Note: the PDK is modified. The flow below ran on ASAP7 with modified .lib files, in which the cells' delays, pin capacitances and power were randomly rescaled. The results are therefore not those of the original ASAP7. The other PDK files (.lef, .gds, wire RC) are unchanged.

File: config.mk
export PLATFORM = asap7
export DESIGN_NAME = pipe_stage_reg_flat
export DESIGN_NICKNAME = d
export VERILOG_FILES = /design/src/rtl/pipe_stage_reg_if.sv /design/src/rtl/pipe_stage_reg.sv /design/src/flat_wrapper.sv
export SDC_FILE = /design/constraint.sdc
export NUM_CORES = 1
export LEC_CHECK = 0
export ABC_CLOCK_PERIOD_IN_PS = 240
export BC_NLDM_LIB_FILES = /design/modified/asap7sc7p5t_AO_RVT_FF_nldm_211120.lib /design/modified/asap7sc7p5t_INVBUF_RVT_FF_nldm_220122.lib /design/modified/asap7sc7p5t_OA_RVT_FF_nldm_211120.lib /design/modified/asap7sc7p5t_SIMPLE_RVT_FF_nldm_211120.lib /design/modified/asap7sc7p5t_SEQ_RVT_FF_nldm_220123.lib
export CAP_MARGIN = 25
export CORE_MARGIN = 1
export CORE_UTILIZATION = 40
export CORNER = BC
export DETAILED_ROUTE_END_ITERATION = 16
export DONT_BUFFER_PORTS = 1
export GPL_ROUTABILITY_DRIVEN = 0
export PLACE_DENSITY_LB_ADDON = 0.25
export SYNTH_ARGS = -nofsm -noshare
export SYNTH_HDL_FRONTEND = slang
export SYNTH_SLANG_ARGS = --single-unit
File: constraint.sdc
# times in ps, capacitances in fF
create_clock -name clk -period 240 [get_ports clk]
set_input_delay 24 -clock clk [delete_from_list [all_inputs] [get_ports clk]]
set_output_delay 24 -clock clk [all_outputs]
set_load 0.5 [all_outputs]
File: src/rtl/pipe_stage_reg_if.sv
// Handshake bundle for pipe_stage_reg: upstream valid/ready/data, downstream
// valid/ready/data, flush and occupancy. The stage itself uses the slave modport.
interface pipe_stage_reg_if #(
  parameter int WIDTH = 16,
  parameter int NCH   = 2
);
  logic                 flush;
  logic                 in_valid;
  logic                 in_ready;
  logic [NCH*WIDTH-1:0] in_data;
  logic                 out_valid;
  logic                 out_ready;
  logic [NCH*WIDTH-1:0] out_data;
  logic [1:0]           count;

  modport master (
    output flush,
    output in_valid,
    output in_data,
    output out_ready,
    input  in_ready,
    input  out_valid,
    input  out_data,
    input  count
  );

  modport slave (
    input  flush,
    input  in_valid,
    input  in_data,
    input  out_ready,
    output in_ready,
    output out_valid,
    output out_data,
    output count
  );
endinterface

File: src/rtl/pipe_stage_reg.sv
// Registered pipeline stage with valid/ready handshake over NCH x WIDTH channels.
// Define PIPE_STAGE_REG_SKID_EN to add a skid register (registered in_ready, full throughput).
module pipe_stage_reg #(
  parameter int WIDTH = 16,
  parameter int NCH   = 2
) (
  input logic             clk,
  input logic             rst,
  pipe_stage_reg_if.slave bus
);

`ifdef PIPE_STAGE_REG_SKID_EN
  typedef enum logic [1:0] {
    ST_EMPTY = 2'd0,
    ST_ONE   = 2'd1,
    ST_TWO   = 2'd2
  } state_t;
`else
  typedef enum logic [1:0] {
    ST_EMPTY = 2'd0,
    ST_ONE   = 2'd1
  } state_t;
`endif

  state_t state_reg;
  state_t state_next;

  logic in_ready_w;
  logic out_valid_w;
  logic in_xfer;
  logic out_xfer;
  logic m_load_in;
`ifdef PIPE_STAGE_REG_SKID_EN
  logic m_load_s;
  logic s_load;
  logic in_ready_reg;
`endif

  wire [NCH*WIDTH-1:0] out_pack;

  assign out_valid_w = (state_reg != ST_EMPTY);
  assign in_xfer     = bus.in_valid && in_ready_w;
  assign out_xfer    = out_valid_w && bus.out_ready;

`ifdef PIPE_STAGE_REG_SKID_EN
  // Registered from the next state so out_ready never reaches in_ready combinationally.
  always_ff @(posedge clk or posedge rst) begin
    if (rst) begin
      in_ready_reg <= 1'b1;
    end else begin
      in_ready_reg <= (state_next != ST_TWO);
    end
  end
  assign in_ready_w = in_ready_reg;
`else
  assign in_ready_w = !out_valid_w || bus.out_ready;
`endif

  always_ff @(posedge clk or posedge rst) begin
    if (rst) begin
      state_reg <= ST_EMPTY;
    end else begin
      state_reg <= state_next;
    end
  end

  always_comb begin
    state_next = state_reg;
    m_load_in  = 1'b0;
`ifdef PIPE_STAGE_REG_SKID_EN
    m_load_s   = 1'b0;
    s_load     = 1'b0;
`endif
    if (bus.flush) begin
      // Flush wins; an entry accepted this cycle is simply not stored.
      state_next = ST_EMPTY;
    end else begin
      case (state_reg)
        ST_EMPTY: begin
          if (in_xfer) begin
            state_next = ST_ONE;
            m_load_in  = 1'b1;
          end
        end
        ST_ONE: begin
          if (in_xfer && out_xfer) begin
            m_load_in = 1'b1;
          end else if (out_xfer) begin
            state_next = ST_EMPTY;
`ifdef PIPE_STAGE_REG_SKID_EN
          end else if (in_xfer) begin
            state_next = ST_TWO;
            s_load     = 1'b1;
`endif
          end
        end
`ifdef PIPE_STAGE_REG_SKID_EN
        ST_TWO: begin
          if (out_xfer) begin
            state_next = ST_ONE;
            m_load_s   = 1'b1;
          end
        end
`endif
        default: begin
          state_next = ST_EMPTY;
        end
      endcase
    end
  end

  // All channels share the same load strobes; there is no per-channel enable.
  genvar gi;
  generate
    for (gi = 0; gi < NCH; gi++) begin : g_ch
      logic [WIDTH-1:0] in_ch;
      logic [WIDTH-1:0] m_reg;
      logic [WIDTH-1:0] m_next;
`ifdef PIPE_STAGE_REG_SKID_EN
      logic [WIDTH-1:0] s_reg;
      logic [WIDTH-1:0] s_next;
`endif

      assign in_ch = bus.in_data[gi*WIDTH +: WIDTH];

      always_comb begin
        m_next = m_reg;
`ifdef PIPE_STAGE_REG_SKID_EN
        s_next = s_reg;
        if (s_load) begin
          s_next = in_ch;
        end
        if (m_load_s) begin
          m_next = s_reg;
        end
`endif
        if (m_load_in) begin
          m_next = in_ch;
        end
      end

      always_ff @(posedge clk or posedge rst) begin
        if (rst) begin
          m_reg <= '0;
        end else begin
          m_reg <= m_next;
        end
      end

`ifdef PIPE_STAGE_REG_SKID_EN
      always_ff @(posedge clk or posedge rst) begin
        if (rst) begin
          s_reg <= '0;
        end else begin
          s_reg <= s_next;
        end
      end
`endif

      assign out_pack[gi*WIDTH +: WIDTH] = m_reg;
    end
  endgenerate

  always_comb begin
    case (state_reg)
      ST_ONE:  bus.count = 2'd1;
`ifdef PIPE_STAGE_REG_SKID_EN
      ST_TWO:  bus.count = 2'd2;
`endif
      default: bus.count = 2'd0;
    endcase
  end

  assign bus.in_ready  = in_ready_w;
  assign bus.out_valid = out_valid_w;
  assign bus.out_data  = out_pack;

endmodule

File: src/flat_wrapper.sv
// flat-port wrapper written by rule: the top's interface ports become plain ports
module pipe_stage_reg_flat 
#(
  parameter int WIDTH = 16,
  parameter int NCH   = 2
)
  (clk, rst, bus_flush, bus_in_valid, bus_in_data, bus_out_ready, bus_in_ready, bus_out_valid, bus_out_data, bus_count);
  pipe_stage_reg_if #(.WIDTH(WIDTH), .NCH(NCH)) bus_i ();
  input logic clk;
  input logic rst;
  input wire logic [$bits(bus_i.flush)-1:0] bus_flush;
  input wire logic [$bits(bus_i.in_valid)-1:0] bus_in_valid;
  input wire logic [$bits(bus_i.in_data)-1:0] bus_in_data;
  input wire logic [$bits(bus_i.out_ready)-1:0] bus_out_ready;
  output wire logic [$bits(bus_i.in_ready)-1:0] bus_in_ready;
  output wire logic [$bits(bus_i.out_valid)-1:0] bus_out_valid;
  output wire logic [$bits(bus_i.out_data)-1:0] bus_out_data;
  output wire logic [$bits(bus_i.count)-1:0] bus_count;
  assign bus_i.flush = bus_flush;
  assign bus_i.in_valid = bus_in_valid;
  assign bus_i.in_data = bus_in_data;
  assign bus_i.out_ready = bus_out_ready;
  assign bus_in_ready = bus_i.in_ready;
  assign bus_out_valid = bus_i.out_valid;
  assign bus_out_data = bus_i.out_data;
  assign bus_count = bus_i.count;
  pipe_stage_reg #(.WIDTH(WIDTH), .NCH(NCH)) u_core (.clk(clk), .rst(rst), .bus(bus_i));
endmodule
File: asap7_excerpts/config.mk
# From asap7/config.mk (excerpt)
# A value set with ?= is a default, which the design's own settings replace.
export DONT_USE_CELLS          = *x1p*_ASAP7* *xp*_ASAP7*
export DONT_USE_CELLS          += SDF* ICG*
export PLACE_DENSITY ?= 0.60
export MIN_ROUTING_LAYER       ?= M2
export MIN_CLK_ROUTING_LAYER   ?= M4
export MAX_ROUTING_LAYER       ?= M7
File: asap7_excerpts/tech.lef
# From asap7/lef/asap7_tech_1x_201209.lef (excerpt)
LAYER M1
  TYPE ROUTING ;
  DIRECTION VERTICAL ;
  PITCH 0.036 ;
  WIDTH 0.018 ;
END M1
LAYER M2
  TYPE ROUTING ;
  DIRECTION HORIZONTAL ;
  WIDTH 0.018 ;
  PITCH 0.045 0.036 ;
END M2
LAYER M3
  TYPE ROUTING ;
  DIRECTION VERTICAL ;
  PITCH 0.036 ;
  WIDTH 0.018 ;
END M3
LAYER M4
  TYPE ROUTING ;
  DIRECTION HORIZONTAL ;
  PITCH 0.048 ;
  WIDTH 0.024 ;
END M4
LAYER M5
  TYPE ROUTING ;
  DIRECTION VERTICAL ;
  PITCH 0.048 ;
  WIDTH 0.024 ;
END M5
LAYER M6
  TYPE ROUTING ;
  DIRECTION HORIZONTAL ;
  PITCH 0.064 ;
  WIDTH 0.032 ;
END M6
LAYER M7
  TYPE ROUTING ;
  DIRECTION VERTICAL ;
  PITCH 0.064 ;
  WIDTH 0.032 ;
  TYPE ROUTING ;
  DIRECTION VERTICAL ;
END M7
# From asap7/lef/asap7sc7p5t_28_R_1x_220121a.lef (excerpt)
SITE asap7sc7p5t
  CLASS CORE ;
  SIZE 0.054 BY 0.270 ;
END asap7sc7p5t
File: asap7_excerpts/setRC.tcl
# From asap7/setRC.tcl (excerpt)
# kohm/um and fF/um, for estimates until the routed wires are extracted.
set_layer_rc -layer M2 -resistance 4.62311E-02 -capacitance 1.84542E-01
set_layer_rc -layer M3 -resistance 3.63251E-02 -capacitance 1.53955E-01
set_layer_rc -layer M4 -resistance 2.03083E-02 -capacitance 1.89434E-01
set_layer_rc -layer M5 -resistance 1.93005E-02 -capacitance 1.71593E-01
set_layer_rc -layer M6 -resistance 1.18619E-02 -capacitance 1.76146E-01
set_layer_rc -layer M7 -resistance 1.25311E-02 -capacitance 1.47030E-01
set_wire_rc -signal -resistance 3.23151E-02 -capacitance 1.73323E-01
set_wire_rc -clock -resistance 5.13971E-02 -capacitance 1.44549E-01
File: asap7_excerpts/modified/cells.lib
/* modified .lib: these are not the original PDK's values */
/* Excerpt of the modified library that the flow read. It holds, for a selection of cell families,
   the type with the most total area after synthesis (run 1). Some cells of the worst setup path
   after synthesis (run 1) are included. Some of that path's arcs have their delay table, with only
   the index points near the path's slews and loads. Where several tables fit an arc's edges, the
   slowest sets its delay; tables that set no delay on this path are left out. The other tables are
   samples, cut to their first index points. Units and nominal conditions, the same in each file,
   are given once. Other cells, attributes and tables are omitted. */
/* /design/modified/asap7sc7p5t_INVBUF_RVT_FF_nldm_220122.lib (modified) */
library (asap7sc7p5t_INVBUF_RVT_FF_nldm_211120) {
  delay_model : table_lookup;
  capacitive_load_unit (1,ff);
  leakage_power_unit : "1pW";
  time_unit : "1ps";
  voltage_unit : "1V";
  input_threshold_pct_fall : 50;
  input_threshold_pct_rise : 50;
  nom_voltage : 0.77;
  output_threshold_pct_fall : 50;
  output_threshold_pct_rise : 50;
  slew_lower_threshold_pct_fall : 10;
  slew_lower_threshold_pct_rise : 10;
  slew_upper_threshold_pct_fall : 90;
  slew_upper_threshold_pct_rise : 90;
  lu_table_template (delay_template_7x7_x1) {
    variable_1 : input_net_transition;
    variable_2 : total_output_net_capacitance;
  }
  cell (BUFx2_ASAP7_75t_R) {
    area : 0.0729;
    leakage_power () {
      value : 102.635;
    }
    pin (Y) {
      direction : output;
      function : "A";
    }
    pin (A) {
      direction : input;
      capacitance : 0.54819;
      rise_capacitance : 0.54819;
      fall_capacitance : 0.547871;
    }
  }
  cell (BUFx6f_ASAP7_75t_R) {
    area : 0.1458;
    pin (Y) {
      direction : output;
      function : "A";
      timing () {
        related_pin : "A";
        timing_sense : positive_unate;
        timing_type : combinational;
        cell_fall (delay_template_7x7_x1) {
          index_1 ("20, 40, 80, 160");
          index_2 ("2.88, 5.76, 11.52");
          values ( \
            "14.9609, 16.4571, 18.9235", \
            "18.9778, 20.5569, 23.1377", \
            "24.6121, 26.3293, 29.1048", \
            "32.5072, 34.4186, 37.4086" \
          );
        }
      }
    }
    pin (A) {
      direction : input;
      capacitance : 1.2665;
      rise_capacitance : 1.2665;
      fall_capacitance : 1.26314;
    }
  }
  cell (INVx1_ASAP7_75t_R) {
    area : 0.04374;
    leakage_power () {
      value : 23.1575;
    }
    pin (Y) {
      direction : output;
      function : "!A";
      timing () {
        related_pin : "A";
        timing_sense : negative_unate;
        timing_type : combinational;
        cell_rise (delay_template_7x7_x1) {
          index_1 ("5, 10, 20");
          index_2 ("0.72, 1.44");
          values ( \
            "5.61139, 7.74504", \
            "7.20825, 9.56193", \
            "9.46811, 12.5945" \
          );
        }
      }
    }
    pin (A) {
      direction : input;
      capacitance : 0.786273;
      rise_capacitance : 0.78623;
      fall_capacitance : 0.786273;
    }
  }
}
/* /design/modified/asap7sc7p5t_OA_RVT_FF_nldm_211120.lib (modified) */
library (asap7sc7p5t_OA_RVT_FF_nldm_211120) {
  lu_table_template (delay_template_7x7_x1) {
    variable_1 : input_net_transition;
    variable_2 : total_output_net_capacitance;
  }
  power_lut_template (power_template_7x7_x1) {
    variable_1 : input_transition_time;
    variable_2 : total_output_net_capacitance;
  }
  cell (OA21x2_ASAP7_75t_R) {
    area : 0.10206;
    leakage_power () {
      value : 97.0823;
    }
    pin (Y) {
      direction : output;
      function : "(A1 * B) + (A2 * B)";
      timing () {
        related_pin : "B";
        timing_sense : positive_unate;
        timing_type : combinational;
        when : "(A1 * A2)";
        cell_fall (delay_template_7x7_x1) {
          index_1 ("5, 10, 20, 40");
          index_2 ("1.44, 2.88");
          values ( \
            "14.0885, 16.4433", \
            "15.9728, 18.2984", \
            "19.4278, 21.7956", \
            "24.583, 27.0538" \
          );
        }
      }
      internal_power () {
        related_pin : "B";
        when : "(!A1 * A2)";
        rise_power (power_template_7x7_x1) {
          index_1 ("5, 10");
          index_2 ("1.44, 2.88");
          values ( \
            "0.207834, 0.217452", \
            "0.202186, 0.211166" \
          );
        }
      }
    }
    pin (A1) {
      direction : input;
      capacitance : 0.729661;
      rise_capacitance : 0.719942;
      fall_capacitance : 0.729661;
    }
    pin (A2) {
      direction : input;
      capacitance : 0.765218;
      rise_capacitance : 0.765218;
      fall_capacitance : 0.765137;
    }
    pin (B) {
      direction : input;
      capacitance : 0.750859;
      rise_capacitance : 0.750859;
      fall_capacitance : 0.742517;
    }
  }
}
/* /design/modified/asap7sc7p5t_SIMPLE_RVT_FF_nldm_211120.lib (modified) */
library (asap7sc7p5t_SIMPLE_RVT_FF_nldm_250407) {
  lu_table_template (delay_template_7x7) {
    variable_1 : input_net_transition;
    variable_2 : total_output_net_capacitance;
  }
  power_lut_template (power_template_7x7) {
    variable_1 : input_transition_time;
    variable_2 : total_output_net_capacitance;
  }
  cell (NOR2x2_ASAP7_75t_R) {
    area : 0.1458;
    cell_leakage_power : 63.3063;
    leakage_power () {
      value : 63.3063;
    }
    pin (Y) {
      direction : output;
      function : "(!A * !B)";
      timing () {
        related_pin : "A";
        timing_sense : negative_unate;
        timing_type : combinational;
        cell_fall (delay_template_7x7) {
          index_1 ("10, 20, 40, 80");
          index_2 ("5.76, 11.52");
          values ( \
            "20.0708, 30.009", \
            "24.6563, 34.6684", \
            "31.8677, 43.7863", \
            "41.5453, 57.1752" \
          );
        }
      }
    }
    pin (A) {
      direction : input;
      capacitance : 1.93965;
      rise_capacitance : 1.87568;
      fall_capacitance : 1.93965;
    }
    pin (B) {
      direction : input;
      capacitance : 2.04845;
      rise_capacitance : 2.04845;
      fall_capacitance : 2.04457;
    }
  }
  cell (OR4x1_ASAP7_75t_R) {
    area : 0.10206;
    cell_leakage_power : 63.5098;
    leakage_power () {
      value : 63.5098;
    }
    pin (Y) {
      direction : output;
      function : "(A) + (B) + (C) + (D)";
      timing () {
        related_pin : "D";
        timing_sense : positive_unate;
        timing_type : combinational;
        cell_fall (delay_template_7x7) {
          index_1 ("10, 20");
          index_2 ("0.72, 1.44");
          values ( \
            "32.3151, 35.852", \
            "34.1677, 37.7144" \
          );
        }
      }
      internal_power () {
        related_pin : "D";
        rise_power (power_template_7x7) {
          index_1 ("5, 10");
          index_2 ("0.72, 1.44, 2.88");
          values ( \
            "0.18425, 0.190249, 0.195727", \
            "0.182654, 0.188752, 0.193794" \
          );
        }
      }
    }
    pin (A) {
      direction : input;
      capacitance : 0.788316;
      rise_capacitance : 0.788316;
      fall_capacitance : 0.786456;
    }
    pin (B) {
      direction : input;
      capacitance : 0.736374;
      rise_capacitance : 0.722573;
      fall_capacitance : 0.736374;
    }
    pin (C) {
      direction : input;
      capacitance : 0.734801;
      rise_capacitance : 0.719599;
      fall_capacitance : 0.734801;
    }
    pin (D) {
      direction : input;
      capacitance : 0.756532;
      rise_capacitance : 0.740004;
      fall_capacitance : 0.756532;
    }
  }
  cell (TIEHIx1_ASAP7_75t_R) {
    area : 0.04374;
    cell_leakage_power : 0.769713;
    leakage_power () {
      value : 0.769713;
    }
    pin (H) {
      direction : output;
      function : "1";
    }
  }
}
/* /design/modified/asap7sc7p5t_SEQ_RVT_FF_nldm_220123.lib (modified) */
library (asap7sc7p5t_SEQ_RVT_FF_nldm_220123) {
  lu_table_template (delay_template_7x7) {
    variable_1 : input_net_transition;
    variable_2 : total_output_net_capacitance;
  }
  power_lut_template (passive_power_template_7x1) {
    variable_1 : input_transition_time;
  }
  cell (DFFASRHQNx1_ASAP7_75t_R) {
    area : 0.37908;
    leakage_power () {
      value : 156.35;
    }
    pin (QN) {
      direction : output;
      function : "IQN";
      timing () {
        related_pin : "CLK";
        timing_sense : non_unate;
        timing_type : rising_edge;
        cell_rise (delay_template_7x7) {
          index_1 ("5, 10, 20");
          index_2 ("2.88, 5.76");
          values ( \
            "60.6601, 73.3383", \
            "62.6618, 75.3373", \
            "66.2088, 78.8883" \
          );
        }
      }
    }
    pin (CLK) {
      direction : input;
      capacitance : 0.513215;
      rise_capacitance : 0.513215;
      fall_capacitance : 0.513017;
      internal_power () {
        when : "(!D * !RESETN * !SETN * !QN)";
        rise_power (passive_power_template_7x1) {
          index_1 ("5, 10, 20");
          values ( \
            "0.24753, 0.243948, 0.240479" \
          );
        }
      }
    }
    pin (D) {
      direction : input;
      capacitance : 0.635898;
      rise_capacitance : 0.635898;
      fall_capacitance : 0.632921;
    }
    pin (RESETN) {
      direction : input;
      capacitance : 0.818967;
      rise_capacitance : 0.818967;
      fall_capacitance : 0.816309;
    }
    pin (SETN) {
      direction : input;
      capacitance : 1.18775;
      rise_capacitance : 1.18535;
      fall_capacitance : 1.18775;
    }
    ff (IQN,IQNN) {
      clear : "!SETN";
      clocked_on : "CLK";
      next_state : "!D";
      preset : "!RESETN";
    }
  }
}
# results with the modified .lib
**Word-level counts from Yosys, hierarchy flattened**

Cells that the tools add are included.

- Flip-flop bits (word level): 34
- Word-level logic and storage cells: 25

- Eq/ne operators: 4
- Muxes and demuxes: 10
- Reductions and logical operators: 8

Operators with widths:

| cell | number |
|---|---|
| 2-bit 2-to-1 mux | 4 |
| 3-bit by 2-bit inequality test with 1-bit output (second input constant) | 2 |
| 1-bit 2-to-1 mux | 4 |
| 2-bit one-hot mux with 2 select lines | 1 |
| 1-bit logical AND | 3 |
| 3-bit inequality test (second input constant) | 1 |
| 3-bit AND reduction | 1 |
| 2-bit by 1-bit == test with 1-bit output (second input constant) | 1 |
| 2-bit logical NOT | 1 |
| 1-bit one-hot mux with 2 select lines | 1 |
| 2-bit nonzero test | 1 |
| 1-bit logical NOT | 1 |
| 1-bit logical OR | 1 |

**Logic depth before layout (Yosys ltp)**

Gate-level depths: netlist (run 1).

- Depth after elaboration: 8
- Mapped depth: 4

**Least setup slack after synthesis (run 1)**

No wires, ideal clock.

- Path kind: flip-flop to flip-flop
- Start: reg u_core.state_reg[0]
- End: reg u_core.g_ch[0].m_reg[10]
- Setup time: 7.1 ps
- Data arrival time: 163.5 ps
- Required time: 232.9 ps
- Path slack: 69.4 ps
- Cell stages (with the launch flop): 5
- Path buffers: 1
- Cell sequence: DFFASRHQNx1 > NOR2x2 > BUFx6f > OR4x1 > OA21x2

- Cells in the longest elaborated chain, start to end: 8

RTL lines:

| element | line | RTL |
|---|---|---|
| from (decl) | pipe_stage_reg.sv:25 | `state_t state_reg;` |
| from (signal assigned) | pipe_stage_reg.sv:63 | `state_reg <= state_next;` |
| 2-bit nonzero test | pipe_stage_reg.sv:41 | `assign out_valid_w = (state_reg != ST_EMPTY);` |
| 1-bit logical NOT | pipe_stage_reg.sv:56 | `assign in_ready_w = !out_valid_w \|\| bus.out_ready;` |
| 1-bit logical OR | pipe_stage_reg.sv:56 |  |
| 1-bit logical AND | pipe_stage_reg.sv:42 | `assign in_xfer = bus.in_valid && in_ready_w;` |
| 1-bit logical AND | pipe_stage_reg.sv:86 | `if (in_xfer && out_xfer) begin` |
| 1-bit 2-to-1 mux | pipe_stage_reg.sv:86 |  |
| 1-bit one-hot mux with 2 select lines * | pipe_stage_reg.sv:78 | `case (state_reg)` |
| 1-bit 2-to-1 mux * | pipe_stage_reg.sv:74 | `if (bus.flush) begin` |
| to (signal assigned) | pipe_stage_reg.sv:146 | `m_reg <= m_next;` |
| to (decl) | pipe_stage_reg.sv:117 | `logic [WIDTH-1:0] m_reg;` |

Every way passes the cells marked *; elsewhere a longest branch is shown, timed or not.
A chain may end at the register's enable or synchronous reset.

**Worst setup path in the final report (run 1)**

- Start: reg u_core.state_reg[0]
- End: out bus_in_ready

- Cells in the longest elaborated chain, start to end: 3

RTL lines:

| element | line | RTL |
|---|---|---|
| 2-bit nonzero test | pipe_stage_reg.sv:41 |  |
| 1-bit logical NOT | pipe_stage_reg.sv:56 |  |
| 1-bit logical OR | pipe_stage_reg.sv:56 |  |
| to (decl) | flat_wrapper.sv:15 | `output wire logic [$bits(bus_i.in_ready)-1:0] bus_in_ready;` |

Every way passes these cells.

**Use of the excerpt's cells after synthesis (run 1)**

Cells by type:

| library cell | number | total area (µm²) |
|---|---|---|
| DFFASRHQNx1 | 33 | 12.510 |
| OA21x2 | 33 | 3.368 |
| OR4x1 | 28 | 2.858 |
| INVx1 | 37 | 1.618 |
| BUFx2 | 6 | 0.437 |
| BUFx6f | 3 | 0.437 |
| NOR2x2 | 1 | 0.146 |
| TIEHIx1 | 1 | 0.044 |
| other types (5) | 11 | 1.094 |
| total | 153 | 22.512 |

**Cell delays on the worst setup path before layout (run 1)**

No wires, ideal clock.

- Path kind: flip-flop to flip-flop
- Clock arrival at the launching flip-flop: 0.0 ps

Arcs:

| library cell | timing arc | edge in and out | input slew (ps) | load capacitance (fF) | cell delay (ps) | output arrival (ps) |
|---|---|---|---|---|---|---|
| DFFASRHQNx1 | CLK -> QN | rise -> rise | 0.0 | 3.30 | 60.5 | 60.5 |
| NOR2x2 | A -> Y | rise -> fall | 39.0 | 6.81 | 33.7 | 94.2 |
| BUFx6f | A -> Y | fall -> fall | 40.4 | 7.60 | 21.4 | 115.6 |
| OR4x1 | D -> Y | fall -> fall | 10.0 | 0.74 | 32.4 | 148.0 |
| OA21x2 | B -> Y | fall -> fall | 12.3 | 0.63 | 15.5 | 163.5 |

- Data arrival time: 163.5 ps
- Required time: 232.9 ps
- Path slack: 69.4 ps

# results with the modified .lib
==> results of run 1 <==
==> routing by layer <==
| metal | vias to the layer above | track usage [%] | routed length (um) |
|---|---|---|---|
| M1 | 535 | - | - |
| M2 | 822 | 14.0 | 166 |
| M3 | 127 | 11.4 | 191 |
| M4 | 55 | 3.58 | 56 |
| M5 | 0 | 4.46 | 63 |
| M6 | 0 | 0 | 0 |
| M7 | - | 0 | 0 |
==> cell type report <==
class / instances / area (um2) / share of cell area, %
well taps: 54 / 1.57 / 6.17
clock buffers: 7 / 0.554 / 2.17
tie cells: 34 / 1.49 / 5.83
inverters: 37 / 1.62 / 6.34
repair buffers: 8 / 0.831 / 3.26
multi-input cells: 67 / 6.95 / 27.2
flip-flops and latches: 33 / 12.5 / 49.0
==> power by group through the flow <==
stage          Clock (mW)  Combinational [mW]  Sequential, mW
2_1_floorplan           0              0.0881           0.180
3_3_place_gp            0              0.0919           0.180
3_5_place_dp            0              0.0931           0.180
4_1_cts             0.105              0.0946           0.177
5_1_grt             0.111               0.100           0.178
6_report            0.102              0.0938           0.176
==> cells in the mapped netlist <==
cell type    count  share of area [%]
INVx1           37                7.2
DFFASRHQNx1     33                 56
OA21x2          33                 15
OR4x1           28                 13
BUFx2            6                1.9
BUFx3            4                1.6
OR4x2            4                2.1
BUFx6f           3                1.9
BUFx5            1               0.52
NOR2x2           1               0.65
OA211x2          1               0.52
TIEHIx1          1               0.19
TIELOx1          1               0.19
==> critical path: stages, from the launching register on <==
cell         delay (ps)
DFFASRHQNx1          70
NOR2x2               42
BUFx6f               25
INVx1                 8
==> per-stage QoR <==
stage	hold WS (ps)	worst slack, ps
3_3_place_gp	29.0	52.0
6_report	5.14	36.8
2_1_floorplan	27.9	69.4
3_5_place_dp	28.6	47.9
5_1_grt	5.75	29.4
4_1_cts	4.04	36.7
==> final timing paths <==
check / from / to / slack (ps) / depth (start not counted)
hold / removal: rst / u_core.g_ch[0].m_reg[15] / 5 / 2
hold reg to reg: u_core.g_ch[0].m_reg[9] / u_core.g_ch[0].m_reg[9] / 63 / 2
setup / recovery: u_core.state_reg[0] / bus_in_ready / 37 / 3
min in group clk: bus_flush / u_core.state_reg[0] / 8 / 3
setup reg to reg: u_core.state_reg[0] / u_core.g_ch[1].m_reg[14] / 39 / 4
max in group asynchronous: rst / u_core.g_ch[1].m_reg[3] / 167 / 3
==> logic make-up (layout without fill, tap and decap cells) <==
| kind of cell | Yosys count | count (layout) | share of synthesized area, % |
|---|---|---|---|
| AOI/OAI and AO/OA | 34 | 34 | 15.5 |
| buffers and inverters | 51 | 52 | 13.1 |
| DFF | 33 | 33 | 55.6 |
| other | 2 | 34 | 0.389 |
| and+or+nand+nor | 33 | 33 | 15.4 |
==> out/metrics.cfg, run 1 <==
[status]
outcome = complete, no violations

[power]
power.total_mw = 0.373
clkPwrFrac_pct = 27.5
powerDensity_nw_per_um2 = 14600
p_int_mw = 0.243
vdd_drop_max_mv = 2.87
p_comb_share_pct = 25.2
p_leak_nw = 9.51
pwr-share-seq_pct = 47.4
p_sw_share_pct = 34.7
p_switching_mw = 0.129

[routing]
vias = 1539
routedWlPerCell_um = 1.99
final_antenna_net_count = 0
drc_errors = 0
totalWireLength_um = 478
drt_iter0_markers = 42
first_pass_iters = 3
routed_via_density = 6.41

[sta]
slew_viol_final = 0
period_needed_ps = 203
min_period_over_period_pct = 84.7
fmax_mhz = 4920
rsz0062_at_grt = no
slew_headroom_pct = 63.4
finalSetupViolCount = 0
finalHoldViolations = 0
worstMarginPinSlew_ps = 117
clock_skew_ps = 2.40
tns_ps = 0

[worst_setup_path]
cp_max_fo = 13
crit_required_ps = 216
arrival_ps = 179
critPathKind = register to output port
critPathCaptureType = output port
start_kind = register

[global_route]
grt_pass1_vias = 1407
overflow = 0
grtUsageTotal_pct = 6.71
grt_first_pass_wirelength_um = 723
grt_max_degree = 34

[cts]
clkTransAtPathRegs_ps = 20
root_buffer = BUFx2
cts_buffer_depth = 2
numCtsBuffers = 5
clock-sinks = 33
h-tree-depth = 2
post_cts_resized = 0
clock_latency_ps = 32
postCtsSetupBuffers = 0
cts_tree = built
hold_buffers = 3

[layout]
fin_util_pct = 47.0
insertedDiodeCount = 0
drive_gt1_share_pct = 29.0
fillers = 292
design_area_um2 = 25.5
largest_reg_flops = 32
final_cell_mix = 37 x INVx1, 33 x OA21x2, 33 x DFFASRHQNx1, 33 x TIEHIx1, 28 x OR4x1
layout.nets = 223
final-instance-count-excl-fill = 240
area_growth_pct = 13.4
mostFrequentLayoutCell = INVx1

[floorplanning]
die_area_um2 = 90.3
core-area_um2 = 54.3
ios = 73
fp-row-count = 27
die_x_um = 9.50
start_util_pct = 41.4
die_h_um = 9.50

[logic_synthesis]
synth_warnings = 1
syn_inst = 153
netlist_area_um2 = 22.5
seq_area_frac_synth_pct = 55.6
syn_avg_cell_area_um2 = 0.147
synth-seq-cells = 33
yosysUniqueCellTypes = 13

[placed_design]
dp_hpwl_um = 357
place_inst = 230
place_area_um2 = 24.8
portBuffers = 0

[hold_path]
min_path_type = primary input to async pin

[job]
maxCapViolCount = 0

(Power assumes the default switching activity.)
==> run 2: changes to the inputs <==
--- a/config.mk
+++ b/config.mk
@@ -5,7 +5,8 @@
 export SDC_FILE = /design/constraint.sdc
 export NUM_CORES = 1
 export LEC_CHECK = 0
-export ABC_CLOCK_PERIOD_IN_PS = 240
+export ABC_AREA = 1
+export ABC_CLOCK_PERIOD_IN_PS = 208
 export BC_NLDM_LIB_FILES = /design/modified/asap7sc7p5t_AO_RVT_FF_nldm_211120.lib /design/modified/asap7sc7p5t_INVBUF_RVT_FF_nldm_220122.lib /design/modified/asap7sc7p5t_OA_RVT_FF_nldm_211120.lib /design/modified/asap7sc7p5t_SIMPLE_RVT_FF_nldm_211120.lib /design/modified/asap7sc7p5t_SEQ_RVT_FF_nldm_220123.lib
 export CAP_MARGIN = 25
 export CORE_MARGIN = 1
==> constraint.sdc (replaced) <==
# times in ps, capacitances in fF
create_clock -name clk -period 208 [get_ports clk]
set_input_delay 20.8 -clock clk [delete_from_list [all_inputs] [get_ports clk]]
set_output_delay 20.8 -clock clk [all_outputs]
set_load 0.5 [all_outputs]
# results with the modified .lib
==> out/metrics.cfg, run 2 <==
[global_route]
grtUsageTotal_pct = 6.51  ; -0.20 points
grt_max_degree = 34  ; unchanged
overflow = 0  ; unchanged
grt_pass1_vias = 1866  ; +33%
grt_first_pass_wirelength_um = 807  ; +12%

[routing]
routed_via_density = 5.26  ; -18%
drc_errors = 0  ; unchanged
drt_iter0_markers = 17  ; -60%
final_antenna_net_count = 0  ; unchanged
first_pass_iters = 2  ; -1
vias = 1811  ; +18%
totalWireLength_um = 482  ; +0.84%
routedWlPerCell_um = 1.40  ; -30%

[logic_synthesis]
synth_top_area_share_pct = 49.9  ; -5.6 points
yosysUniqueCellTypes = 14  ; +1
ys_top_cells_by_count = 66 x INVx1, 64 x OAI21x1, 33 x DFFASRHQNx1
ys_top_cells_by_area = DFFASRHQNx1 50%, OAI21x1 30%, INVx1 12%, BUFx12f 3.1%, BUFx2 2.3%
synth-seq-cells = 33  ; unchanged
synth_most_common_cell = INVx1
syn_avg_cell_area_um2 = 0.137  ; -7.0%
synth_warnings = 1  ; unchanged
synthArstFlopShare_pct = 100  ; unchanged
seq_area_frac_synth_pct = 49.9  ; -5.6 points
netlist_area_um2 = 25.0  ; +11%
synth_top_area_cell = DFFASRHQNx1
synth_ff_type = DFFASRHQNx1
syn_inst = 183  ; +20%

[floorplanning]
die_x_um = 9.91  ; +4.3%
fp-row-count = 29  ; +7.4%
start_util_pct = 40.6  ; -0.86 points
core-area_um2 = 61.7  ; +14%
die_area_um2 = 98.3  ; +8.9%
ios = 73  ; unchanged
die_h_um = 9.91  ; +4.3%

[cts]
numCtsBuffers = 5  ; unchanged
cts_tree = built
clock_latency_ps = 32  ; about the same
root_buffer = BUFx2
cts_buffer_depth = 2  ; unchanged
clkTransAtPathRegs_ps = 20  ; about the same
clock-sinks = 33  ; unchanged
h-tree-depth = 2  ; unchanged

[sta]
finalSetupViolCount = 0  ; unchanged
clock_skew_ps = 1.77  ; -0.625 ps
period_needed_ps = 198
rsz0062_at_grt = no
fmax_mhz = 5040
tns_ps = 0  ; unchanged
slew_headroom_pct = 73.2  ; +9.8 points
slew_viol_final = 0  ; unchanged
finalHoldViolations = 0  ; unchanged
min_period_over_period_pct = 95.3
worstMarginPinSlew_ps = 85.8  ; -31.4 ps

[layout]
final-instance-count-excl-fill = 344  ; +43%
drive_gt1_share_pct = 30.8  ; +1.7 points
largest_reg_flops = 32  ; unchanged
fillers = 350  ; +20%
insertedDiodeCount = 0  ; unchanged
layout.nets = 323  ; +45%
regArea_um2 = 12.5  ; unchanged
mostFrequentLayoutCell = BUFx2
final_cell_mix = 75 x BUFx2, 66 x INVx1, 64 x OAI21x1
multi_input_area_um2 = 8.08  ; +16%
area_growth_pct = 32.2

[worst_setup_path]
critPathKind = register to register
path_cells = NOR2x2, BUFx4, OAI21x1, OAI21x1
critPathMaxStageDelay_ps = 65  ; -5 ps
critical_path_buf_inv_count = 1  ; -1
path_delay_family = flip-flops
start_kind = register
crit_required_ps = 234  ; +18 ps
cp_common_cell = OAI21x1
crit_start = u_core.state_reg[0]
cp_max_fo = 33  ; +20
r2r-start = u_core.state_reg[0]
critPathSlowestCell = DFFASRHQNx1
critPathCaptureType = register
arrival_ps = 224  ; +45 ps

[placed_design]
place_inst = 268  ; +17%
portBuffers = 0  ; unchanged
dp_hpwl_um = 336  ; -6.0%

[power]
powerDensity_nw_per_um2 = 14400  ; -1.5%
p_leak_nw = 11.9  ; +25%
vdd_drop_max_mv = 2.66  ; -7.5%

[job]
maxCapViolCount = 0  ; unchanged

[hold_path]
min_path_type = primary input to register
hp-start = bus_in_data[17]

[status]
outcome = complete, no violations

-- run 2: changes by cell type in the layout (fill, tap and decap cells not counted), moves of 2 or more --
| cell | before | now |
|---|---|---|
| OAI21x1 | 0 | 64 |
| OA21x2 | 33 | 0 |
| BUFx2 | 9 | 75 |
| NAND2x2 | 0 | 2 |
| INVx1 | 37 | 66 |
| OR4x1 | 28 | 0 |
| OR4x2 | 4 | 0 |
-- run 2: worst paths after layout --
path,endpoint,slack (ps),cells past startpoint
setup / recovery,u_core.g_ch[0].m_reg[5],10,4
hold / removal,u_core.g_ch[1].m_reg[1],1,4
setup reg to reg,u_core.g_ch[0].m_reg[5],10,4
hold reg to reg,u_core.g_ch[0].m_reg[10],58,3
max in group asynchronous,u_core.g_ch[1].m_reg[9],175,4
min in group asynchronous,u_core.g_ch[1].m_reg[4],8,4
-- run 2: repair_timing --
action / 4_1_cts / 5_1_grt
hold buffers: 68 / 1
resized for setup: 0 / 1
setup buffers: 0 / 0
endpoints found under the hold margin: 66 / 1
setup endpoints to repair: 0 / 1
-- run 2: worst min-delay path, cell delays in order --
cell     delay [ps]
BUFx2            10
INVx1             5
BUFx2            11
OAI21x1           6
-- run 2: per-layer routing --
metal,track usage [%],wire length [um],vias up
M7,0,0,-
M6,0,0,0
M5,2.89,36,0
M4,3.93,64,47
M3,13.0,222,107
M2,12.3,158,954
M1,-,-,703
-- run 2: final cells by class --
type | count | share of cell area, %
Clock buffer | 7 | 1.67
Tap cell | 58 | 5.11
Inverter | 68 | 9.24
Multi-Input combinational cell | 69 | 24.4
Tie cell | 34 | 4.49
Timing Repair Buffer | 75 | 17.3
Sequential cell | 33 | 37.8
-- run 2: kinds of logic after synthesis --
logic type             after synthesis  share of synthesized area (%)
AO/OA/AOI/OAI                       65                           30.2
other                                2                          0.349
flip-flops                          33                           49.9
buffers and inverters               79                           17.7
AND/OR/NAND/NOR                      4                           1.86
-- run 2: metrics by stage --
stage          setup slack [ps]  hold slack, ps  power (mW)  instance area (um2)  util, %
4_1_cts                    5.88           0.696       0.483                 33.0     53.5
3_5_place_dp               8.54            21.2       0.338                 27.5     44.6
6_report                   9.69            1.27       0.476                 33.1     53.7
3_3_place_gp               11.2            20.9       0.337                 27.5     44.6
2_1_floorplan              27.3            20.6       0.328                 26.4        -
5_1_grt                    5.15          0.0401       0.499                 33.1     53.7
-- run 2: where the power goes --
part / internal, mW / leakage, nW / total, mW / switching (mW)
Sequential: 0.175 / 3.08 / 0.187 / 0.0122
Combinational: 0.0560 / 8.42 / 0.171 / 0.115
Clock: 0.0431 / 0.411 / 0.118 / 0.0744
Total: 0.274 / 11.9 / 0.476 / 0.202
==> run 3: changes to the inputs <==
--- a/config.mk
+++ b/config.mk
@@ -9,6 +9,7 @@
 export ABC_CLOCK_PERIOD_IN_PS = 208
 export BC_NLDM_LIB_FILES = /design/modified/asap7sc7p5t_AO_RVT_FF_nldm_211120.lib /design/modified/asap7sc7p5t_INVBUF_RVT_FF_nldm_220122.lib /design/modified/asap7sc7p5t_OA_RVT_FF_nldm_211120.lib /design/modified/asap7sc7p5t_SIMPLE_RVT_FF_nldm_211120.lib /design/modified/asap7sc7p5t_SEQ_RVT_FF_nldm_220123.lib
 export CAP_MARGIN = 25
+export CORE_ASPECT_RATIO = 0.8
 export CORE_MARGIN = 1
 export CORE_UTILIZATION = 40
 export CORNER = BC
# results with the modified .lib
==> out/metrics.cfg, run 3 (same netlist as run 2, synthesis figures left out) <==
[global_route]
grt_first_pass_wirelength_um = 831  ; +3.0%
overflow = 0  ; unchanged
grt_pass1_vias = 1841  ; -1.3%
grt_max_degree = 34  ; unchanged
grtUsageTotal_pct = 6.76  ; +0.25 points

[placed_design]
dp_hpwl_um = 355  ; +5.8%
portBuffers = 0  ; unchanged
place_inst = 261  ; -2.6%

[layout]
drive_gt1_share_pct = 31.3  ; +0.48 points
insertedDiodeCount = 0  ; unchanged
largest_reg_flops = 32  ; unchanged
final_cell_mix = 77 x BUFx2, 66 x INVx1, 64 x OAI21x1
final-instance-count-excl-fill = 338  ; -1.7%
mostFrequentLayoutCell = BUFx2
layout.nets = 324  ; +0.31%
area_growth_pct = 31.3

[routing]
wl_m2_um = 176  ; +11%
drt_iter0_markers = 27  ; +10
first_pass_iters = 4  ; +2
totalWireLength_um = 509  ; +5.6%
final_antenna_net_count = 0  ; unchanged
m4_length_um = 54  ; -16%
routed_via_density = 5.43  ; +3.2%
routedWlPerCell_um = 1.51  ; +7.5%
wl_m3_um = 238  ; +7.2%
vias = 1836  ; +1.4%
drc_errors = 0  ; unchanged

[worst_setup_path]
crit_required_ps = 234  ; about the same
arrival_ps = 214  ; -10 ps
start_kind = register
cp_max_fo = 33  ; unchanged
critPathSlowestCell = DFFASRHQNx1
critPathCaptureType = register
path_delay_family = flip-flops
critPathKind = register to register
cp_common_cell = OAI21x1
critPathMaxStageDelay_ps = 66  ; about the same
critical_path_buf_inv_count = 1  ; unchanged
path_cells = NOR2x2, BUFx6f, OAI21x1, OAI21x1

[floorplanning]
die_h_um = 9.08  ; -8.4%
fp-row-count = 25  ; -14%
die_x_um = 10.8  ; +9.4%
ios = 73  ; unchanged
die_area_um2 = 98.5  ; +0.21%
start_util_pct = 42.2  ; +1.6 points
core-area_um2 = 59.4  ; -3.8%

[sta]
slew_headroom_pct = 77.4  ; +4.2 points
period_needed_ps = 188  ; -10.5 ps
finalSetupViolCount = 0  ; unchanged
slew_viol_final = 0  ; unchanged
finalHoldViolations = 0  ; unchanged
clock_skew_ps = 2.27  ; +0.499 ps
rsz0062_at_grt = no
tns_ps = 0  ; unchanged
min_period_over_period_pct = 90.3  ; -5.0 points
fmax_mhz = 5320  ; +5.6%
worstMarginPinSlew_ps = 72.3  ; -13.5 ps

[cts]
root_buffer = BUFx2
numCtsBuffers = 5  ; unchanged
cts_tree = built
clkTransAtPathRegs_ps = 20  ; about the same
clock_latency_ps = 32  ; about the same
h-tree-depth = 2  ; unchanged
cts_buffer_depth = 2  ; unchanged
clock-sinks = 33  ; unchanged

[power]
vdd_drop_max_mv = 3.27  ; +23%
p_leak_nw = 11.8  ; -1.1%
powerDensity_nw_per_um2 = 14500  ; +1.1%

[status]
outcome = complete, no violations

[hold_path]
min_path_type = primary input to register

[job]
maxCapViolCount = 0  ; unchanged

-- run 3: cell types whose count changed in the layout (fill, tap and decap cells not counted) --
cell / change
BUFx3: +4
BUFx2: +2
BUFx6f: -2
BUFx4: -1
BUFx4f: -1
-- run 3: area by class of cell --
cell class	count	area [um2]
Clock buffer	8	0.583
Fill cell	338	26.5
Inverter	68	3.06
Multi-Input combinational cell	69	8.08
Sequential cell	33	12.5
Tap cell	50	1.46
Tie cell	34	1.49
Timing Repair Buffer	76	5.70
-- run 3: worst register-to-register path: cells and delay by family (launching register included) --
| kind | cells | stage delay, ps |
|---|---|---|
| AO/OA/AOI/OAI | 2 | 52 |
| buffers and inverters | 1 | 32 |
| flip-flops | 1 | 66 |
| AND/OR/NAND/NOR | 1 | 31 |
-- run 3: final timing paths --
path,start,cells after the start,to,slack [ps]
worst max-delay path,u_core.state_reg[0],4,u_core.g_ch[1].m_reg[0],20
worst min-delay path,bus_in_data[29],4,u_core.g_ch[1].m_reg[13],2
worst max register to register,u_core.state_reg[0],4,u_core.g_ch[1].m_reg[0],20
worst min register to register,u_core.g_ch[0].m_reg[14],3,u_core.g_ch[0].m_reg[14],59
max in group asynchronous,rst,4,u_core.g_ch[0].m_reg[14],178
min in group asynchronous,rst,4,u_core.g_ch[1].m_reg[15],6
-- run 3: power breakdown --
part / total, mW / switching (mW) / internal [mW]
clock network: 0.118 / 0.0748 / 0.0436
logic: 0.172 / 0.116 / 0.0555
registers: 0.187 / 0.0124 / 0.175
-- run 3: timing repair --
item	CTS	global route
gates resized for setup	0	0
hold endpoints to repair	42	1
hold buffers	68	1
setup endpoints to repair	0	0
setup buffers	0	0
-- run 3: stage by stage --
stage	instance area, um2	setup WS, ps	hold WS (ps)	utilization [%]	total power, mW
final	32.9	20.1	1.82	55.3	0.478
after global routing	32.9	19.4	0.0245	55.3	0.501
after CTS	32.8	24.9	0.00401	55.2	0.483
after detailed placement	27.3	28.5	16.0	45.9	0.338
after global placement	27.3	32.8	16.0	45.9	0.337
after floorplan	26.4	27.3	20.6	-	0.328
-- run 3: per-layer routing --
layer / track usage (%) / part of all wire, % / vias up
M7: 0 / 0 / -
M5: 3.57 / 7.9 / 0
M4: 3.64 / 11 / 45
M3: 13.1 / 47 / 107
M1: - / - / 706
M2: 13.0 / 35 / 978
M6: 0 / 0 / 0
